$ cat src/rtl/fm_seq_ddr_wr.sv
// fm_seq_ddr_wr: buffers an upstream word stream in a small FIFO and issues
// each word to a DDR application port as one write command plus one write
// data beat, with independent command/data handshakes and an auto-advancing
// address counter.
module fm_seq_ddr_wr #(
  parameter int APP_DATA_WIDTH = 64,
  parameter int APP_ADDR_WIDTH = 28,
  parameter int FIFO_DEPTH     = 16,
  parameter int ADDR_STRIDE    = 8
) (
  input  logic                        clk,
  input  logic                        rst,
  input  logic [APP_DATA_WIDTH-1:0]   seq,
  input  logic                        seq_valid,
  input  logic                        seq_last,
  input  logic [APP_ADDR_WIDTH-1:0]   addr_base,
  input  logic                        addr_load,
  output logic [APP_ADDR_WIDTH-1:0]   app_addr,
  output logic [2:0]                  app_cmd,
  output logic                        app_en,
  input  logic                        app_rdy,
  output logic [APP_DATA_WIDTH-1:0]   app_wdf_data,
  output logic                        app_wdf_wren,
  output logic                        app_wdf_end,
  output logic [APP_DATA_WIDTH/8-1:0] app_wdf_mask,
  input  logic                        app_wdf_rdy,
  output logic                        busy,
  output logic                        burst_done,
  output logic                        overflow
);

  localparam int PW = $clog2(FIFO_DEPTH);

  typedef enum logic {IDLE, ISSUE} state_t;

  // Each entry carries the last-of-burst tag above the data word.
  logic [APP_DATA_WIDTH:0]   mem_q [FIFO_DEPTH];
  logic [PW-1:0]             wr_ptr_q, wr_ptr_d;
  logic [PW-1:0]             rd_ptr_q, rd_ptr_d;
  logic [PW:0]               cnt_q, cnt_d;
  state_t                    state_q, state_d;
  logic                      cmd_done_q, cmd_done_d;
  logic                      dat_done_q, dat_done_d;
  logic                      app_en_q, app_en_d;
  logic                      wren_q, wren_d;
  logic                      burst_done_q, burst_done_d;
  logic                      overflow_q, overflow_d;
  logic [APP_ADDR_WIDTH-1:0] addr_q, addr_d;

  logic                      full;
  logic                      push;
  logic                      pop;
  logic                      cmd_acc;
  logic                      dat_acc;
  logic [APP_DATA_WIDTH:0]   head;

  assign head    = mem_q[rd_ptr_q];
  assign full    = (cnt_q == (PW+1)'(FIFO_DEPTH));
  assign cmd_acc = app_en_q & app_rdy;
  assign dat_acc = wren_q & app_wdf_rdy;
  // A word retires once both sides have been accepted, now or earlier.
  assign pop     = (state_q == ISSUE) & (cmd_done_q | cmd_acc) & (dat_done_q | dat_acc);
  // Full FIFO still accepts when the head leaves in the same cycle.
  assign push    = seq_valid & (~full | pop);

  assign busy         = (cnt_q != '0) | (state_q != IDLE);
  assign app_addr     = addr_q;
  assign app_cmd      = 3'b000;
  assign app_en       = app_en_q;
  assign app_wdf_data = head[APP_DATA_WIDTH-1:0];
  assign app_wdf_wren = wren_q;
  assign app_wdf_end  = wren_q;
  assign app_wdf_mask = '0;
  assign burst_done   = burst_done_q;
  assign overflow     = overflow_q;

  // Next-state logic for FIFO pointers, handshake tracking, address and FSM.
  always_comb begin
    wr_ptr_d     = wr_ptr_q;
    rd_ptr_d     = rd_ptr_q;
    state_d      = state_q;
    addr_d       = addr_q;
    if (push) wr_ptr_d = wr_ptr_q + PW'(1);
    if (pop)  rd_ptr_d = rd_ptr_q + PW'(1);
    cnt_d        = cnt_q + (PW+1)'(push) - (PW+1)'(pop);
    overflow_d   = overflow_q | (seq_valid & ~push);
    burst_done_d = pop & head[APP_DATA_WIDTH];
    cmd_done_d   = pop ? 1'b0 : (cmd_done_q | cmd_acc);
    dat_done_d   = pop ? 1'b0 : (dat_done_q | dat_acc);
    if (pop) begin
      addr_d = addr_q + APP_ADDR_WIDTH'(ADDR_STRIDE);
    end else if (addr_load && !busy) begin
      addr_d = addr_base;
    end
    case (state_q)
      IDLE:    if (cnt_q != '0) state_d = ISSUE;
      ISSUE:   if (pop && cnt_d == '0) state_d = IDLE;
      default: state_d = IDLE;
    endcase
    // Valids are registered; each drops once its side has been accepted.
    app_en_d = (state_d == ISSUE) & ~cmd_done_d;
    wren_d   = (state_d == ISSUE) & ~dat_done_d;
  end

  // Control and output registers.
  always_ff @(posedge clk) begin
    if (rst) begin
      wr_ptr_q     <= '0;
      rd_ptr_q     <= '0;
      cnt_q        <= '0;
      state_q      <= IDLE;
      cmd_done_q   <= 1'b0;
      dat_done_q   <= 1'b0;
      app_en_q     <= 1'b0;
      wren_q       <= 1'b0;
      burst_done_q <= 1'b0;
      overflow_q   <= 1'b0;
      addr_q       <= '0;
    end else begin
      wr_ptr_q     <= wr_ptr_d;
      rd_ptr_q     <= rd_ptr_d;
      cnt_q        <= cnt_d;
      state_q      <= state_d;
      cmd_done_q   <= cmd_done_d;
      dat_done_q   <= dat_done_d;
      app_en_q     <= app_en_d;
      wren_q       <= wren_d;
      burst_done_q <= burst_done_d;
      overflow_q   <= overflow_d;
      addr_q       <= addr_d;
    end
  end

  // FIFO storage; contents need no reset since the pointers define validity.
  always_ff @(posedge clk) begin
    if (push) mem_q[wr_ptr_q] <= {seq_last, seq};
  end

endmodule

$ cat config.mk
export PLATFORM = asap7
export DESIGN_NAME = fm_seq_ddr_wr
export DESIGN_NICKNAME = d
export VERILOG_FILES = /design/src/rtl/fm_seq_ddr_wr.sv
export SDC_FILE = /design/constraint.sdc
export NUM_CORES = 1
export LEC_CHECK = 0
export BUFFER_PORTS_ARGS = -buffer_cell BUFx2_ASAP7_75t_R
export CAP_MARGIN = 5
export CORE_AREA = 1.2 1.2 71.9 43.9
export CORNER = TC
export DETAILED_ROUTE_END_ITERATION = 12
export DIE_AREA = 0 0 73.1 45.1
export GPL_TIMING_DRIVEN = 0
export SYNTH_ARGS = -nofsm -noshare
export SYNTH_HDL_FRONTEND = slang
export SYNTH_SLANG_ARGS = --single-unit
$ cat constraint.sdc
# times in ps, capacitances in fF
create_clock -name clk -period 465 [get_ports clk]
set_clock_uncertainty 15 [all_clocks]
set_input_delay 116.25 -clock clk [delete_from_list [all_inputs] [get_ports clk]]
set_output_delay 116.25 -clock clk [all_outputs]
set_load 10 [all_outputs]
$ cat asap7_excerpts/config.mk
# From asap7/config.mk (excerpt)
# A value set with ?= is a default, which the design's own settings replace.
export DONT_USE_CELLS          = *x1p*_ASAP7* *xp*_ASAP7*
export DONT_USE_CELLS          += SDF* ICG*
export PLACE_DENSITY ?= 0.60
export MIN_ROUTING_LAYER       ?= M2
export MIN_CLK_ROUTING_LAYER   ?= M4
export MAX_ROUTING_LAYER       ?= M7
$ cat asap7_excerpts/tech.lef
# From asap7/lef/asap7_tech_1x_201209.lef (excerpt)
LAYER M1
  TYPE ROUTING ;
  DIRECTION VERTICAL ;
  PITCH 0.036 ;
  WIDTH 0.018 ;
END M1
LAYER M2
  TYPE ROUTING ;
  DIRECTION HORIZONTAL ;
  WIDTH 0.018 ;
  PITCH 0.045 0.036 ;
END M2
LAYER M3
  TYPE ROUTING ;
  DIRECTION VERTICAL ;
  PITCH 0.036 ;
  WIDTH 0.018 ;
END M3
LAYER M4
  TYPE ROUTING ;
  DIRECTION HORIZONTAL ;
  PITCH 0.048 ;
  WIDTH 0.024 ;
END M4
LAYER M5
  TYPE ROUTING ;
  DIRECTION VERTICAL ;
  PITCH 0.048 ;
  WIDTH 0.024 ;
END M5
LAYER M6
  TYPE ROUTING ;
  DIRECTION HORIZONTAL ;
  PITCH 0.064 ;
  WIDTH 0.032 ;
END M6
LAYER M7
  TYPE ROUTING ;
  DIRECTION VERTICAL ;
  PITCH 0.064 ;
  WIDTH 0.032 ;
  TYPE ROUTING ;
  DIRECTION VERTICAL ;
END M7
# From asap7/lef/asap7sc7p5t_28_R_1x_220121a.lef (excerpt)
SITE asap7sc7p5t
  CLASS CORE ;
  SIZE 0.054 BY 0.270 ;
END asap7sc7p5t
$ cat asap7_excerpts/setRC.tcl
# From asap7/setRC.tcl (excerpt)
# Resistance in kohm and capacitance in fF, per um of wire. Final timing uses extracted values instead.
set_layer_rc -layer M2 -resistance 4.62311E-02 -capacitance 1.84542E-01
set_layer_rc -layer M3 -resistance 3.63251E-02 -capacitance 1.53955E-01
set_layer_rc -layer M4 -resistance 2.03083E-02 -capacitance 1.89434E-01
set_layer_rc -layer M5 -resistance 1.93005E-02 -capacitance 1.71593E-01
set_layer_rc -layer M6 -resistance 1.18619E-02 -capacitance 1.76146E-01
set_layer_rc -layer M7 -resistance 1.25311E-02 -capacitance 1.47030E-01
set_wire_rc -signal -resistance 3.23151E-02 -capacitance 1.73323E-01
set_wire_rc -clock -resistance 5.13971E-02 -capacitance 1.44549E-01
$ cat asap7_excerpts/cells.lib
/* Excerpt of the cell library that the flow read, with its values unchanged. Cells: for some kinds
   of gate, the type with the most total area after synthesis of the first run. Some cells of the
   worst setup path after synthesis of the first run are included. Some of that path's arcs have
   their delay table, in full. Units and nominal conditions, the same in each file, are given once.
   Everything else is left out. */
/* asap7/lib/NLDM/asap7sc7p5t_AO_RVT_TT_nldm_211120.lib.gz */
library (asap7sc7p5t_AO_RVT_TT_nldm_211120) {
  delay_model : table_lookup;
  capacitive_load_unit (1,ff);
  leakage_power_unit : "1pW";
  time_unit : "1ps";
  voltage_unit : "1V";
  input_threshold_pct_fall : 50;
  input_threshold_pct_rise : 50;
  nom_temperature : 25;
  nom_voltage : 0.7;
  output_threshold_pct_fall : 50;
  output_threshold_pct_rise : 50;
  slew_lower_threshold_pct_fall : 10;
  slew_lower_threshold_pct_rise : 10;
  slew_upper_threshold_pct_fall : 90;
  slew_upper_threshold_pct_rise : 90;
  operating_conditions (PVT_0P7V_25C) {
    process : 1;
    temperature : 25;
    voltage : 0.7;
  }
  cell (AO21x1_ASAP7_75t_R) {
    area : 0.08748;
    leakage_power () {
      value : 121.333;
    }
    pin (Y) {
      direction : output;
      function : "(A1 * A2) + (B)";
    }
    pin (A1) {
      direction : input;
      capacitance : 0.556025;
    }
    pin (A2) {
      direction : input;
      capacitance : 0.57002;
    }
    pin (B) {
      direction : input;
      capacitance : 0.570737;
    }
  }
}
/* asap7/lib/NLDM/asap7sc7p5t_INVBUF_RVT_TT_nldm_220122.lib.gz */
library (asap7sc7p5t_INVBUF_RVT_TT_nldm_211120) {
  lu_table_template (delay_template_7x7_x1) {
    variable_1 : input_net_transition;
    variable_2 : total_output_net_capacitance;
  }
  cell (BUFx2_ASAP7_75t_R) {
    area : 0.0729;
    pin (Y) {
      direction : output;
      function : "A";
      timing () {
        related_pin : "A";
        timing_sense : positive_unate;
        timing_type : combinational;
        cell_rise (delay_template_7x7_x1) {
          index_1 ("5, 10, 20, 40, 80, 160, 320");
          index_2 ("1.44, 2.88, 5.76, 11.52, 23.04, 46.08, 92.16");
          values ( \
            "17.1391, 20.4947, 26.5415, 38.1179, 60.9729, 106.576, 197.685", \
            "18.9382, 22.2233, 28.3809, 39.8884, 62.7182, 108.327, 199.436", \
            "22.2077, 25.515, 31.5351, 43.0399, 65.9169, 111.526, 202.637", \
            "27.6291, 31.04, 37.1229, 48.6769, 71.4952, 117.088, 208.215", \
            "34.9755, 38.488, 44.615, 56.2311, 79.1033, 124.755, 215.846", \
            "44.65, 48.4698, 54.6971, 66.3408, 89.2373, 135.164, 226.117", \
            "56.8816, 61.3067, 67.9985, 79.7046, 102.412, 148.057, 239.265" \
          );
        }
      }
    }
    pin (A) {
      direction : input;
      capacitance : 0.534279;
    }
  }
}
/* asap7/lib/NLDM/asap7sc7p5t_OA_RVT_TT_nldm_211120.lib.gz */
library (asap7sc7p5t_OA_RVT_TT_nldm_211120) {
  cell (OA211x2_ASAP7_75t_R) {
    area : 0.11664;
    leakage_power () {
      value : 158.446;
    }
    pin (Y) {
      direction : output;
      function : "(A1 * B * C) + (A2 * B * C)";
    }
    pin (A1) {
      direction : input;
      capacitance : 0.488092;
    }
    pin (A2) {
      direction : input;
      capacitance : 0.516908;
    }
    pin (B) {
      direction : input;
      capacitance : 0.393812;
    }
    pin (C) {
      direction : input;
      capacitance : 0.404454;
    }
  }
}
/* asap7/lib/NLDM/asap7sc7p5t_SEQ_RVT_TT_nldm_220123.lib */
library (asap7sc7p5t_SEQ_RVT_TT_nldm_220123) {
  cell (DFFHQNx1_ASAP7_75t_R) {
    area : 0.2916;
    leakage_power () {
      value : 229.737;
    }
    pin (QN) {
      direction : output;
      function : "IQN";
    }
    pin (CLK) {
      direction : input;
      capacitance : 0.474736;
    }
    pin (D) {
      direction : input;
      capacitance : 0.558822;
    }
    ff (IQN,IQNN) {
      clocked_on : "CLK";
      next_state : "!D";
    }
  }
}
/* asap7/lib/NLDM/asap7sc7p5t_SIMPLE_RVT_TT_nldm_211120.lib.gz */
library (asap7sc7p5t_SIMPLE_RVT_TT_nldm_211120) {
  lu_table_template (delay_template_7x7_x1) {
    variable_1 : input_net_transition;
    variable_2 : total_output_net_capacitance;
  }
  cell (AND4x1_ASAP7_75t_R) {
    area : 0.10206;
    pin (Y) {
      direction : output;
      function : "(A * B * C * D)";
      timing () {
        related_pin : "D";
        timing_sense : positive_unate;
        timing_type : combinational;
        cell_rise (delay_template_7x7_x1) {
          index_1 ("5, 10, 20, 40, 80, 160, 320");
          index_2 ("0.72, 1.44, 2.88, 5.76, 11.52, 23.04, 46.08");
          values ( \
            "29.5886, 33.749, 40.7354, 53.0173, 76.1411, 121.677, 212.504", \
            "30.4969, 34.6569, 41.6379, 53.9234, 77.0467, 122.586, 213.414", \
            "32.0554, 36.2086, 43.1849, 55.4628, 78.6047, 124.145, 214.974", \
            "34.6562, 38.8643, 45.865, 58.1706, 81.3226, 126.866, 217.701", \
            "38.5655, 42.8539, 50.0161, 62.5208, 85.8363, 131.424, 222.226", \
            "44.3207, 48.7929, 56.1568, 68.806, 92.2608, 138.17, 229.015", \
            "52.2976, 57.1565, 64.9363, 77.9742, 101.703, 147.589, 238.849" \
          );
        }
      }
    }
    pin (A) {
      direction : input;
      capacitance : 0.59462;
    }
    pin (B) {
      direction : input;
      capacitance : 0.552521;
    }
    pin (C) {
      direction : input;
      capacitance : 0.549304;
    }
    pin (D) {
      direction : input;
      capacitance : 0.567779;
    }
  }
  cell (NOR2x1_ASAP7_75t_R) {
    area : 0.08748;
    leakage_power () {
      value : 82.0628;
    }
    pin (Y) {
      direction : output;
      function : "(!A * !B)";
    }
    pin (A) {
      direction : input;
      capacitance : 1.00136;
    }
    pin (B) {
      direction : input;
      capacitance : 1.01718;
    }
  }
  cell (OR5x1_ASAP7_75t_R) {
    area : 0.11664;
    pin (Y) {
      direction : output;
      function : "(A) + (B) + (C) + (D) + (E)";
      timing () {
        related_pin : "D";
        timing_sense : positive_unate;
        timing_type : combinational;
        cell_fall (delay_template_7x7_x1) {
          index_1 ("5, 10, 20, 40, 80, 160, 320");
          index_2 ("0.72, 1.44, 2.88, 5.76, 11.52, 23.04, 46.08");
          values ( \
            "44.6908, 49.2115, 56.4954, 68.3549, 88.8618, 127.063, 201.907", \
            "45.8259, 50.3696, 57.6235, 69.4994, 90.048, 128.197, 203.048", \
            "47.8468, 52.3726, 59.6515, 71.5095, 92.0576, 130.219, 205.047", \
            "51.3961, 55.9351, 63.1926, 75.0521, 95.6129, 133.757, 208.621", \
            "56.8545, 61.5112, 68.937, 80.9289, 101.544, 139.736, 214.59", \
            "64.6444, 69.4907, 77.1637, 89.4684, 110.467, 149.096, 224.027", \
            "76.0607, 81.3462, 89.5397, 102.439, 123.923, 162.694, 238.036" \
          );
        }
      }
    }
    pin (A) {
      direction : input;
      capacitance : 0.516661;
    }
    pin (B) {
      direction : input;
      capacitance : 0.469667;
    }
    pin (C) {
      direction : input;
      capacitance : 0.468006;
    }
    pin (D) {
      direction : input;
      capacitance : 0.468636;
    }
    pin (E) {
      direction : input;
      capacitance : 0.505944;
    }
  }
}
; The excerpt's cells in the synthesized netlist of the first run
[synth_cells_by_type]
columns = cell_type, count, total_area_um2
row1 = DFFHQNx1, 1092, 318.427
row2 = AO21x1, 1192, 104.276
row3 = NOR2x1, 999, 87.393
row4 = OA211x2, 462, 53.888
row5 = BUFx2, 396, 28.868
row6 = AND4x1, 7, 0.714
row7 = OR5x1, 4, 0.467
row8 = other types (31), 1807, 152.623
row9 = all cells, 5959, 746.656

; Slew, load and delay along the worst setup path after synthesis of the first run
; Ideal clock, no wire load.
[synth_path_start]
path_type = input port to flip-flop
port_arrival_ps = 116.2
[synth_path_arcs]
columns = cell_type, pins, edge_in_out, input_slew_ps, load_cap_fF, cell_delay_ps, t_out_ps
row1 = INVx1, A->Y, fall->rise, 0.0, 1.54, 8.5, 124.7
row2 = OA21x2, A2->Y, rise->rise, 15.2, 4.58, 31.0, 155.7
row3 = OR4x1, C->Y, rise->rise, 25.7, 0.53, 19.9, 175.6
row4 = BUFx2, A->Y, rise->rise, 8.8, 3.64, 23.4, 199.1
row5 = OA21x2, B->Y, rise->rise, 19.9, 2.03, 26.7, 225.8
row6 = NOR2x1, B->Y, rise->fall, 14.8, 2.00, 15.0, 240.8
row7 = FAx1, B->CON, fall->rise, 26.4, 2.53, 41.7, 282.5
row8 = AND4x1, D->Y, rise->rise, 67.1, 0.56, 36.4, 318.9
row9 = AO21x1, B->Y, rise->rise, 14.3, 0.94, 17.7, 336.6
row10 = XNOR2x2, B->Y, rise->fall, 13.0, 0.99, 35.3, 371.9
row11 = OR5x1, D->Y, fall->fall, 10.7, 3.19, 59.0, 430.9
row12 = OA31x2, A3->Y, fall->fall, 33.5, 0.56, 29.0, 460.0
[synth_capture]
arrival_ps = 460.0
required_time_ps = 443.8
slack_ps = -16.2

==> results of run 1 <==
worst min-delay path: cells and delay by family:
family | cells | cell delay, ps
buf+inv | 1 | 16
compound gates | 2 | 20
cell families (layout without fill, tap and decap cells):
family                     after synthesis  after routing  share of synthesized area, %
AOI/OAI and AO/OA                     1924           1924                          25.2
and+or+nand+nor                       1884           1884                          22.4
DFF                                   1092           1092                          42.6
buffers and inverters                 1049           1351                          9.55
xor gates and xnor gates                 8              8                         0.172
adders and majority gates                1              1                        0.0273
other                                    1             11                       0.00586
power breakdown:
part / internal, uW / switching (uW) / leakage, uW
clock network: 1200 / 975 / 0.0406
logic: 1200 / 1050 / 0.559
registers: 3590 / 373 / 0.239
total: 5990 / 2400 / 0.839
flip-flops by register name, summed over array words and instances (netlist names), named ones only:
name / cells
mem_q: 1040
overflow: 1
dat_done_q: 1
app_addr: 28
cmd_done_q: 1
burst_done: 1
wr_ptr_q: 4
rd_ptr_q: 4
state_q: 1
app_en: 1
cnt_q: 5
app_wdf_end: 1
through the flow:
stage          hold WS [ps]  TNS [ps]  std cells  util [%]
2_1_floorplan          48.1         0       5969         -
3_3_place_gp           50.6     -9981       6638      25.9
3_5_place_dp           50.3     -9886       6638      25.9
4_1_cts                10.6     -7772       6725      27.2
5_1_grt                21.2     -7821       6744      27.5
6_report               25.9     -6447       6744      27.5
cell type report:
cell class                 instances  share of cell area (%)
multi-input combinational       3817                    43.4
sequential                      1092                    38.7
buffer                           536                    7.43
clock buffer                      75                    3.05
timing repair buffer             223                    2.81
inverter                         512                    2.75
tap                              473                    1.68
clock inverter                     5                  0.0886
tie                               11                  0.0585
repair_timing:
action                                 CTS  global route
hold buffers                             0             0
gates resized for setup                515           159
pin swaps                                4            28
endpoints found under the hold margin    0             0
gates cloned                             7            12
setup endpoints to repair               66            65
setup buffers                            0             8
layer usage:
layer	vias to the layer above	GRT usage, %	share of wire (%)
M1	20200	-	-
M2	31300	23.0	45
M3	4659	12.1	36
M4	266	3.81	16
M5	10	1.02	1.8
M6	0	0.0129	0.043
M7	-	0	0
synthesized netlist by cell type:
library cell,n
AO21x1,1192
DFFHQNx1,1092
NOR2x1,999
NAND2x1,530
INVx1,512
OA211x2,462
BUFx2,396
OA21x2,163
OR3x1,144
AND3x1,85
OAI21x1,70
OR2x2,67
BUFx3,66
BUFx6f,35
BUFx12f,31
AND2x2,23
AO32x1,15
OR4x1,10
AOI21x1,9
BUFx4f,9
AND5x2,8
AND4x1,7
XNOR2x2,6
OA31x2,4
OR5x1,4
AND5x1,2
AO31x2,2
AOI211x1,2
NAND3x1,2
NOR3x1,2
OA22x2,2
XOR2x2,2
AND4x2,1
AO221x1,1
AOI22x1,1
FAx1,1
OA33x2,1
TIELOx1,1
worst min-delay path by stage:
stage	startpoint	endpoint	slack [ps]	depth (start not counted)
after floorplan	app_addr[4]	app_addr[4]	48	1
after global placement	mem_q[2][50]	mem_q[2][50]	51	2
after detailed placement	mem_q[2][50]	mem_q[2][50]	50	2
after CTS	addr_base[19]	app_addr[19]	11	3
after global routing	addr_base[19]	app_addr[19]	21	3
final	addr_base[19]	app_addr[19]	26	3
==> flow_metrics.tcl, run 1 <==
set metrics [dict create \
    status "finished with violations" \
    violations "negative setup slack" \
    r2r-end "mem_q[0][40]" \
    clockBufferDepth 3 \
    crit_fanout 7 \
    die_y_um 45.1 \
    ys_warn_count 1 \
    vias 56300 \
    fin_area_um2 823 \
    drt_iter0_drc 1238 \
    tightest_slew_ps 130 \
    gp_congestion 0.585 \
    cp.arrival_ps 444 \
    place_area_um2 775 \
    crit_buf_inv 5 \
    cts_made_buffers 49 \
    multiInputGateArea_um2 357 \
    yosysSeqAreaShare_pct 42.6 \
    timing.slew.headroom_pct 59.4 \
    synthesis.instances 5959 \
    dieArea_um2 3300 \
    totalPowerFinal_uw 8390 \
    route.m4.wl_um 3830 \
    die_x_um 73.1 \
    critPathRequiredTime_ps 334 \
    fin_ws_ps -111 \
    cp-end-kind "output pin" \
    drv_slew 0 \
    timing.final.crit_share_pct 124 \
    wl_m3_um 8480 \
    setup_viol 64 \
    crit_type "flop to output pin" \
    leakage_uw 0.839 \
    fmax_mhz 1740 \
    post-dp-hpwl_um 17700 \
    grt_pass1_wl_um 31900 \
    wl_per_cell_um 3.46 \
    seq_area_um2 318 \
    initial_core_util_pct 24.9 \
    drt-pass1-iter-count 4 \
    placementRows 157 \
    dp_slack_ps -175 \
    cp_cell_sequence "BUFx6f -> BUFx12f -> BUFx12f -> BUFx12f -> OA211x2 -> OR3x1 -> AND3x1 -> AO21x1 -> BUFx6f" \
    powerDensity_nw_per_um2 10200 \
    min_period_ps 576 \
    netlist_top_cells_area "DFFHQNx1 (43%), AO21x1 (14%), NOR2x1 (12%)" \
    synth_top_area_cell "DFFHQNx1" \
    r2r_setup_slack_ps 24 \
    cts_tree "built" \
    drv_cap 0 \
    drtAntennaViolNets 0 \
    startpoint_type "flop" \
    cts-root-buf "BUFx16f" \
    htreeDepth 2 \
    rsz0062_at_grt "true" \
    final_nets 6342 \
    path_depth 9 \
    cp-endpoint "app_wdf_data[63]" \
    vdd_drop_max_v 0.00504 \
    n_fill_cell 12600 \
    first_global_vias 46400 \
    hold_viol 0 \
    drc 0 \
    diodes 0 \
    crit_path_frequent_cell "BUFx12f" \
    io_pins 208 \
    globalRouteTotalUtil_pct 8.05 \
    m2_length_um 10600 \
    hp-class "primary input to flop" \
    final_common_cell "AO21x1" \
    drive_gt1_share_pct 25.8 \
    area_growth_pct 10.2 \
    worstRegToRegCells 9 \
    core_um2 2990 \
    cp_slowest_cell "DFFHQNx2" \
    worstReg2RegStart "cnt_q[1]" \
    path_delay_family "buffers and inverters" \
    wl_um 23300 \
    overflow 0 \
    grt_max_degree 29 \
    clock_latency_ps 99 \
    slowest_delay_ps 71 \
    syn_area_um2 747 \
    cts.sinks 1092 \
    yosysTopAreaCellShare_pct 42.6 \
    ys_ff_latch 1092 \
    ys_types 38 \
    synth_area_per_cell_um2 0.125 \
    final_cell_mix "AO21x1 (1160), DFFHQNx1 (1088), NOR2x1 (999), NAND2x1 (529), INVx1 (508)" \
    io_buffers 196 \
    routed_via_density 8.36 \
    clk_pin_slew_ps 19 \
]
(Power assumes the default switching activity.)
==> run 2: changes to the inputs <==
--- a/config.mk
+++ b/config.mk
@@ -7,10 +7,10 @@
 export LEC_CHECK = 0
 export BUFFER_PORTS_ARGS = -buffer_cell BUFx2_ASAP7_75t_R
 export CAP_MARGIN = 5
-export CORE_AREA = 1.2 1.2 71.9 43.9
+export CORE_AREA = 1.2 1.2 56 56.2
 export CORNER = TC
 export DETAILED_ROUTE_END_ITERATION = 12
-export DIE_AREA = 0 0 73.1 45.1
+export DIE_AREA = 0 0 57.2 57.4
 export GPL_TIMING_DRIVEN = 0
 export SYNTH_ARGS = -nofsm -noshare
 export SYNTH_HDL_FRONTEND = slang
==> flow_metrics.tcl, run 2 (synthesis gave the netlist of run 1 again) <==
set metrics [dict create \
    status "finished with violations" \
    violations "negative setup slack" \
    path_depth 9 \
    setup_viol 64 \
    grt_pass1_wl_um 30400 \
    drtAntennaViolNets 0 \
    io_pins 208 \
    drt_iter0_drc 1086 \
    critPathRequiredTime_ps 334 \
    crit_fanout 7 \
    wl_um 21800 \
    fin_cells 6897 \
    core_um2 3000 \
    largest_register_ffs 1040 \
    worstRegToRegCells 11 \
    busiest_layer "M2" \
    area_growth_pct 11.4 \
    cts.sinks 1092 \
    cts_made_buffers 57 \
    cp.arrival_ps 443 \
    grt_util_m4_pct 1.57 \
    fin_area_um2 832 \
    top_register "mem_q" \
    min_period_ps 574 \
    htreeDepth 2 \
    drc 0 \
    path_delay_family "buffers and inverters" \
    final_nets 6338 \
    grt_max_degree 26 \
    clk_pin_slew_ps 18 \
    holdBufCountCts 0 \
    crit_path_frequent_cell "BUFx12f" \
    timing.final.crit_share_pct 123 \
    final_cell_mix "AO21x1 (1164), DFFHQNx1 (1090), NOR2x1 (999), NAND2x1 (525), INVx1 (508)" \
    rsz0062_at_grt "true" \
    post-dp-hpwl_um 16300 \
    routed_via_density 7.80 \
    gp_congestion 0.578 \
    dieArea_um2 3280 \
    io_buffers 196 \
    tightest_slew_ps 147 \
    startpoint_type "flop" \
    crit_buf_inv 5 \
    diodes 0 \
    die_x_um 57.2 \
    drv_slew 0 \
    timing.slew.headroom_pct 54.1 \
    drt-pass1-iter-count 4 \
    clock_latency_ps 100 \
    drive_gt1_share_pct 26.0 \
    hold_slack_ps 25.3 \
    place_area_um2 779 \
    powerDensity_nw_per_um2 10600 \
    wl_per_cell_um 3.16 \
    cp_slowest_cell "DFFHQNx1" \
    vias 53800 \
    gr-usage-m2_pct 18.2 \
    overflow 0 \
    cts_tree "built" \
    clockBufferDepth 3 \
    cts-root-buf "BUFx16f" \
    grtUsagem3_pct 15.7 \
    first_global_vias 46700 \
    whs_path_depth 3 \
    cp-end-kind "output pin" \
    leakage_uw 0.842 \
    vdd_drop_max_v 0.00616 \
    totalPowerFinal_uw 8780 \
    placementRows 203 \
    cp_cell_sequence "BUFx6f -> BUFx12f -> BUFx12f -> BUFx12f -> OA211x2 -> OR3x1 -> AND3x1 -> AO21x2 -> BUFx6f" \
    die_y_um 57.4 \
    initial_core_util_pct 24.9 \
    dp.cells 6776 \
    final_common_cell "AO21x1" \
    dp_slack_ps -122 \
    globalRouteTotalUtil_pct 7.63 \
    fmax_mhz 1740 \
    slowest_delay_ps 68 \
    crit_type "flop to output pin" \
    hp-class "primary input to flop" \
    drv_cap 0 \
    hold_viol 0 \
    fin_ws_ps -109 \
]
run 2: changes by cell type in the layout (fill, tap and decap cells not counted), sizes merged:
cell     delta
BUF         +5
INV         +9
CKINVDC     +1
run 2: layout make-up:
class | instances | area [um2]
fill | 13100 | 2170
buffer | 537 | 60.1
tap | 611 | 17.8
tie | 11 | 0.481
multi-input combinational | 3817 | 358
inverter | 512 | 22.6
clock buffer | 92 | 31.8
clock inverter | 15 | 1.92
timing repair buffer | 210 | 21.2
sequential | 1092 | 318
run 2: what timing repair did:
action,in CTS,in global routing
pin swaps,27,19
gates resized for setup,546,58
gates cloned,8,3
setup endpoints to repair,65,64
setup buffers,4,0
run 2: report_power, final:
part / internal [uW] / total (uW) / leakage (uW) / switching (uW)
Sequential: 3600 / 3970 / 0.239 / 370
Clock: 1530 / 2560 / 0.0528 / 1020
Combinational: 1190 / 2240 / 0.550 / 1050
Total: 6330 / 8780 / 0.842 / 2450
run 2: tightest hold or removal path: cells and delay by family:
kind / cells / cell delay [ps]
buffers and inverters: 1 / 16
AOI/OAI and AO/OA: 2 / 22
run 2: worst paths after layout:
check | start | end | slack, ps
worst min register to register | rd_ptr_q[2] | flop | 50
worst max-delay path | flop | app_wdf_data[25] | -109
worst max register to register | state_q | state_q | 31
worst min-delay path | addr_base[19] | app_addr[19] | 25
run 2: metal layers:
| layer | routed length [um] | vias to the layer above |
|---|---|---|
| M7 | 0 | - |
| M1 | - | 20200 |
| M6 | 0 | 0 |
| M2 | 8820 | 30300 |
| M5 | 642 | 0 |
| M4 | 1840 | 262 |
| M3 | 10500 | 3087 |
run 2: per-stage QoR:
step | TNS [ps] | util, %
final | -6382 | 27.7
after global routing | -7128 | 27.7
after CTS | -7030 | 27.6
after detailed placement | -6826 | 26.0
after global placement | -7004 | 26.0
after floorplan | 0 | -
==> run 3: changes to the inputs <==
--- a/config.mk
+++ b/config.mk
@@ -7,11 +7,12 @@
 export LEC_CHECK = 0
 export BUFFER_PORTS_ARGS = -buffer_cell BUFx2_ASAP7_75t_R
 export CAP_MARGIN = 5
-export CORE_AREA = 1.2 1.2 56 56.2
+export CORE_AREA = 1.2 1.2 59 53.4
 export CORNER = TC
 export DETAILED_ROUTE_END_ITERATION = 12
-export DIE_AREA = 0 0 57.2 57.4
+export DIE_AREA = 0 0 60.2 54.6
 export GPL_TIMING_DRIVEN = 0
+export SLEW_MARGIN = 5
 export SYNTH_ARGS = -nofsm -noshare
 export SYNTH_HDL_FRONTEND = slang
 export SYNTH_SLANG_ARGS = --single-unit
==> flow_metrics.tcl, run 3 (synthesis gave the netlist of run 1 again) <==
set metrics [dict create \
    crit_fanout 10 \
    crit_type "flop to output pin" \
    place_area_um2 778 \
    clk_pin_slew_ps 19 \
    hp-class "primary input to flop" \
    drtAntennaViolNets 0 \
    cts.sinks 1092 \
    top_register "mem_q" \
    cts_tree "built" \
    clock_latency_ps 98 \
    timing.final.crit_share_pct 124 \
    cp-end-kind "output pin" \
    io_buffers 196 \
    gp_congestion 0.577 \
    fin_util_pct 27.8 \
    final_nets 6335 \
    worstReg2RegStart "state_q" \
    holdBufCountCts 0 \
    core_um2 2990 \
    timing.slew.headroom_pct 60.7 \
    initial_core_util_pct 25.0 \
    drt-pass1-iter-count 6 \
    final_common_cell "AO21x1" \
    htreeDepth 2 \
    drive_gt1_share_pct 25.9 \
    wl_per_cell_um 3.16 \
    vdd_drop_max_v 0.00475 \
    min_period_ps 579 \
    final_cell_mix "AO21x1 (1164), DFFHQNx1 (1090), NOR2x1 (999), NAND2x1 (529), INVx1 (508)" \
    die_x_um 60.2 \
    startpoint_type "flop" \
    area_growth_pct 11.3 \
    worstHoldStart "addr_base[19]" \
    cts-root-buf "BUFx16f" \
    fmax_mhz 1730 \
    vias 54200 \
    cts_made_buffers 56 \
    first_global_vias 46300 \
    grt_pass1_wl_um 30200 \
    drv_slew 0 \
    placementRows 192 \
    setup_viol 64 \
    powerDensity_nw_per_um2 10600 \
    drv_cap 0 \
    status "finished with violations" \
    fin_area_um2 831 \
    violations "negative setup slack" \
    drc 0 \
    dieArea_um2 3290 \
    grt_max_degree 28 \
    r2r_setup_slack_ps 24 \
    critPathRequiredTime_ps 334 \
    hold_viol 0 \
    post-dp-hpwl_um 16200 \
    wl_um 21600 \
    rsz0062_at_grt "true" \
    diodes 0 \
    leakage_uw 0.840 \
    clockBufferDepth 3 \
    largest_register_ffs 1040 \
    overflow 0 \
    fin_ws_ps -114 \
    globalRouteTotalUtil_pct 7.55 \
    tightest_slew_ps 126 \
    dp_slack_ps -132 \
    routed_via_density 7.90 \
    drt_iter0_drc 1164 \
    totalPowerFinal_uw 8800 \
    die_y_um 54.6 \
    cp.arrival_ps 448 \
    io_pins 208 \
]
## run 3: repair_timing
| action | CTS | global route |
|---|---|---|
| setup buffers | 0 | 3 |
| resized for setup | 522 | 67 |
| setup endpoints to repair | 65 | 64 |
| pin swaps | 4 | 8 |
| cloned | 5 | 4 |
## run 3: worst paths after layout
check / depth (start not counted) / endpoint
worst max-delay path: 10 / app_wdf_data[23]
worst min-delay path: 3 / app_addr[19]
worst max register to register: 11 / app_en
worst min register to register: 2 / flop
## run 3: layout make-up
class / instances / area, um2
buffer: 537 / 59.9
clock buffer: 81 / 31.2
clock inverter: 24 / 3.63
fill: 13000 / 2160
inverter: 512 / 22.6
multi-input combinational: 3817 / 357
sequential: 1092 / 318
tap: 578 / 16.9
tie: 11 / 0.481
timing repair buffer: 208 / 20.6
## run 3: worst max-delay path: stages, from the launching register on
cell and delay, ps:
DFFHQNx1 71, BUFx6f 33, BUFx3 23, BUFx12f 21, BUFx6f 26, NAND2x1 13
OA211x2 38, OA21x2 24, AO21x1 21, AO21x2 30, BUFx6f 27
## run 3: through the flow
stage	hold WS (ps)	TNS, ps	cells
global placement	50.5	-7605	6743
finish	24.1	-6664	6860
detailed placement	50.4	-7450	6743
global route	19.2	-7334	6860
floorplan	48.1	0	5969
CTS	17.5	-6802	6853
## run 3: per-layer routing
layer  part of all wire, %  GRT usage, %  vias up  routed length, um
M4                      10          2.06      293               2240
M6                       0             0        0                  0
M3                      45          14.5     3395               9770
M2                      41          18.6    30400               8880
M5                     3.5          1.77        6                757
M7                       0             0        -                  0
M1                       -             -    20200                  -
## run 3: where the power goes
group          leakage [uW]  switching [uW]  total [uW]  internal [uW]
sequential            0.239             371        3970           3600
clock                0.0539            1060        2600           1540
combinational         0.547            1040        2230           1190
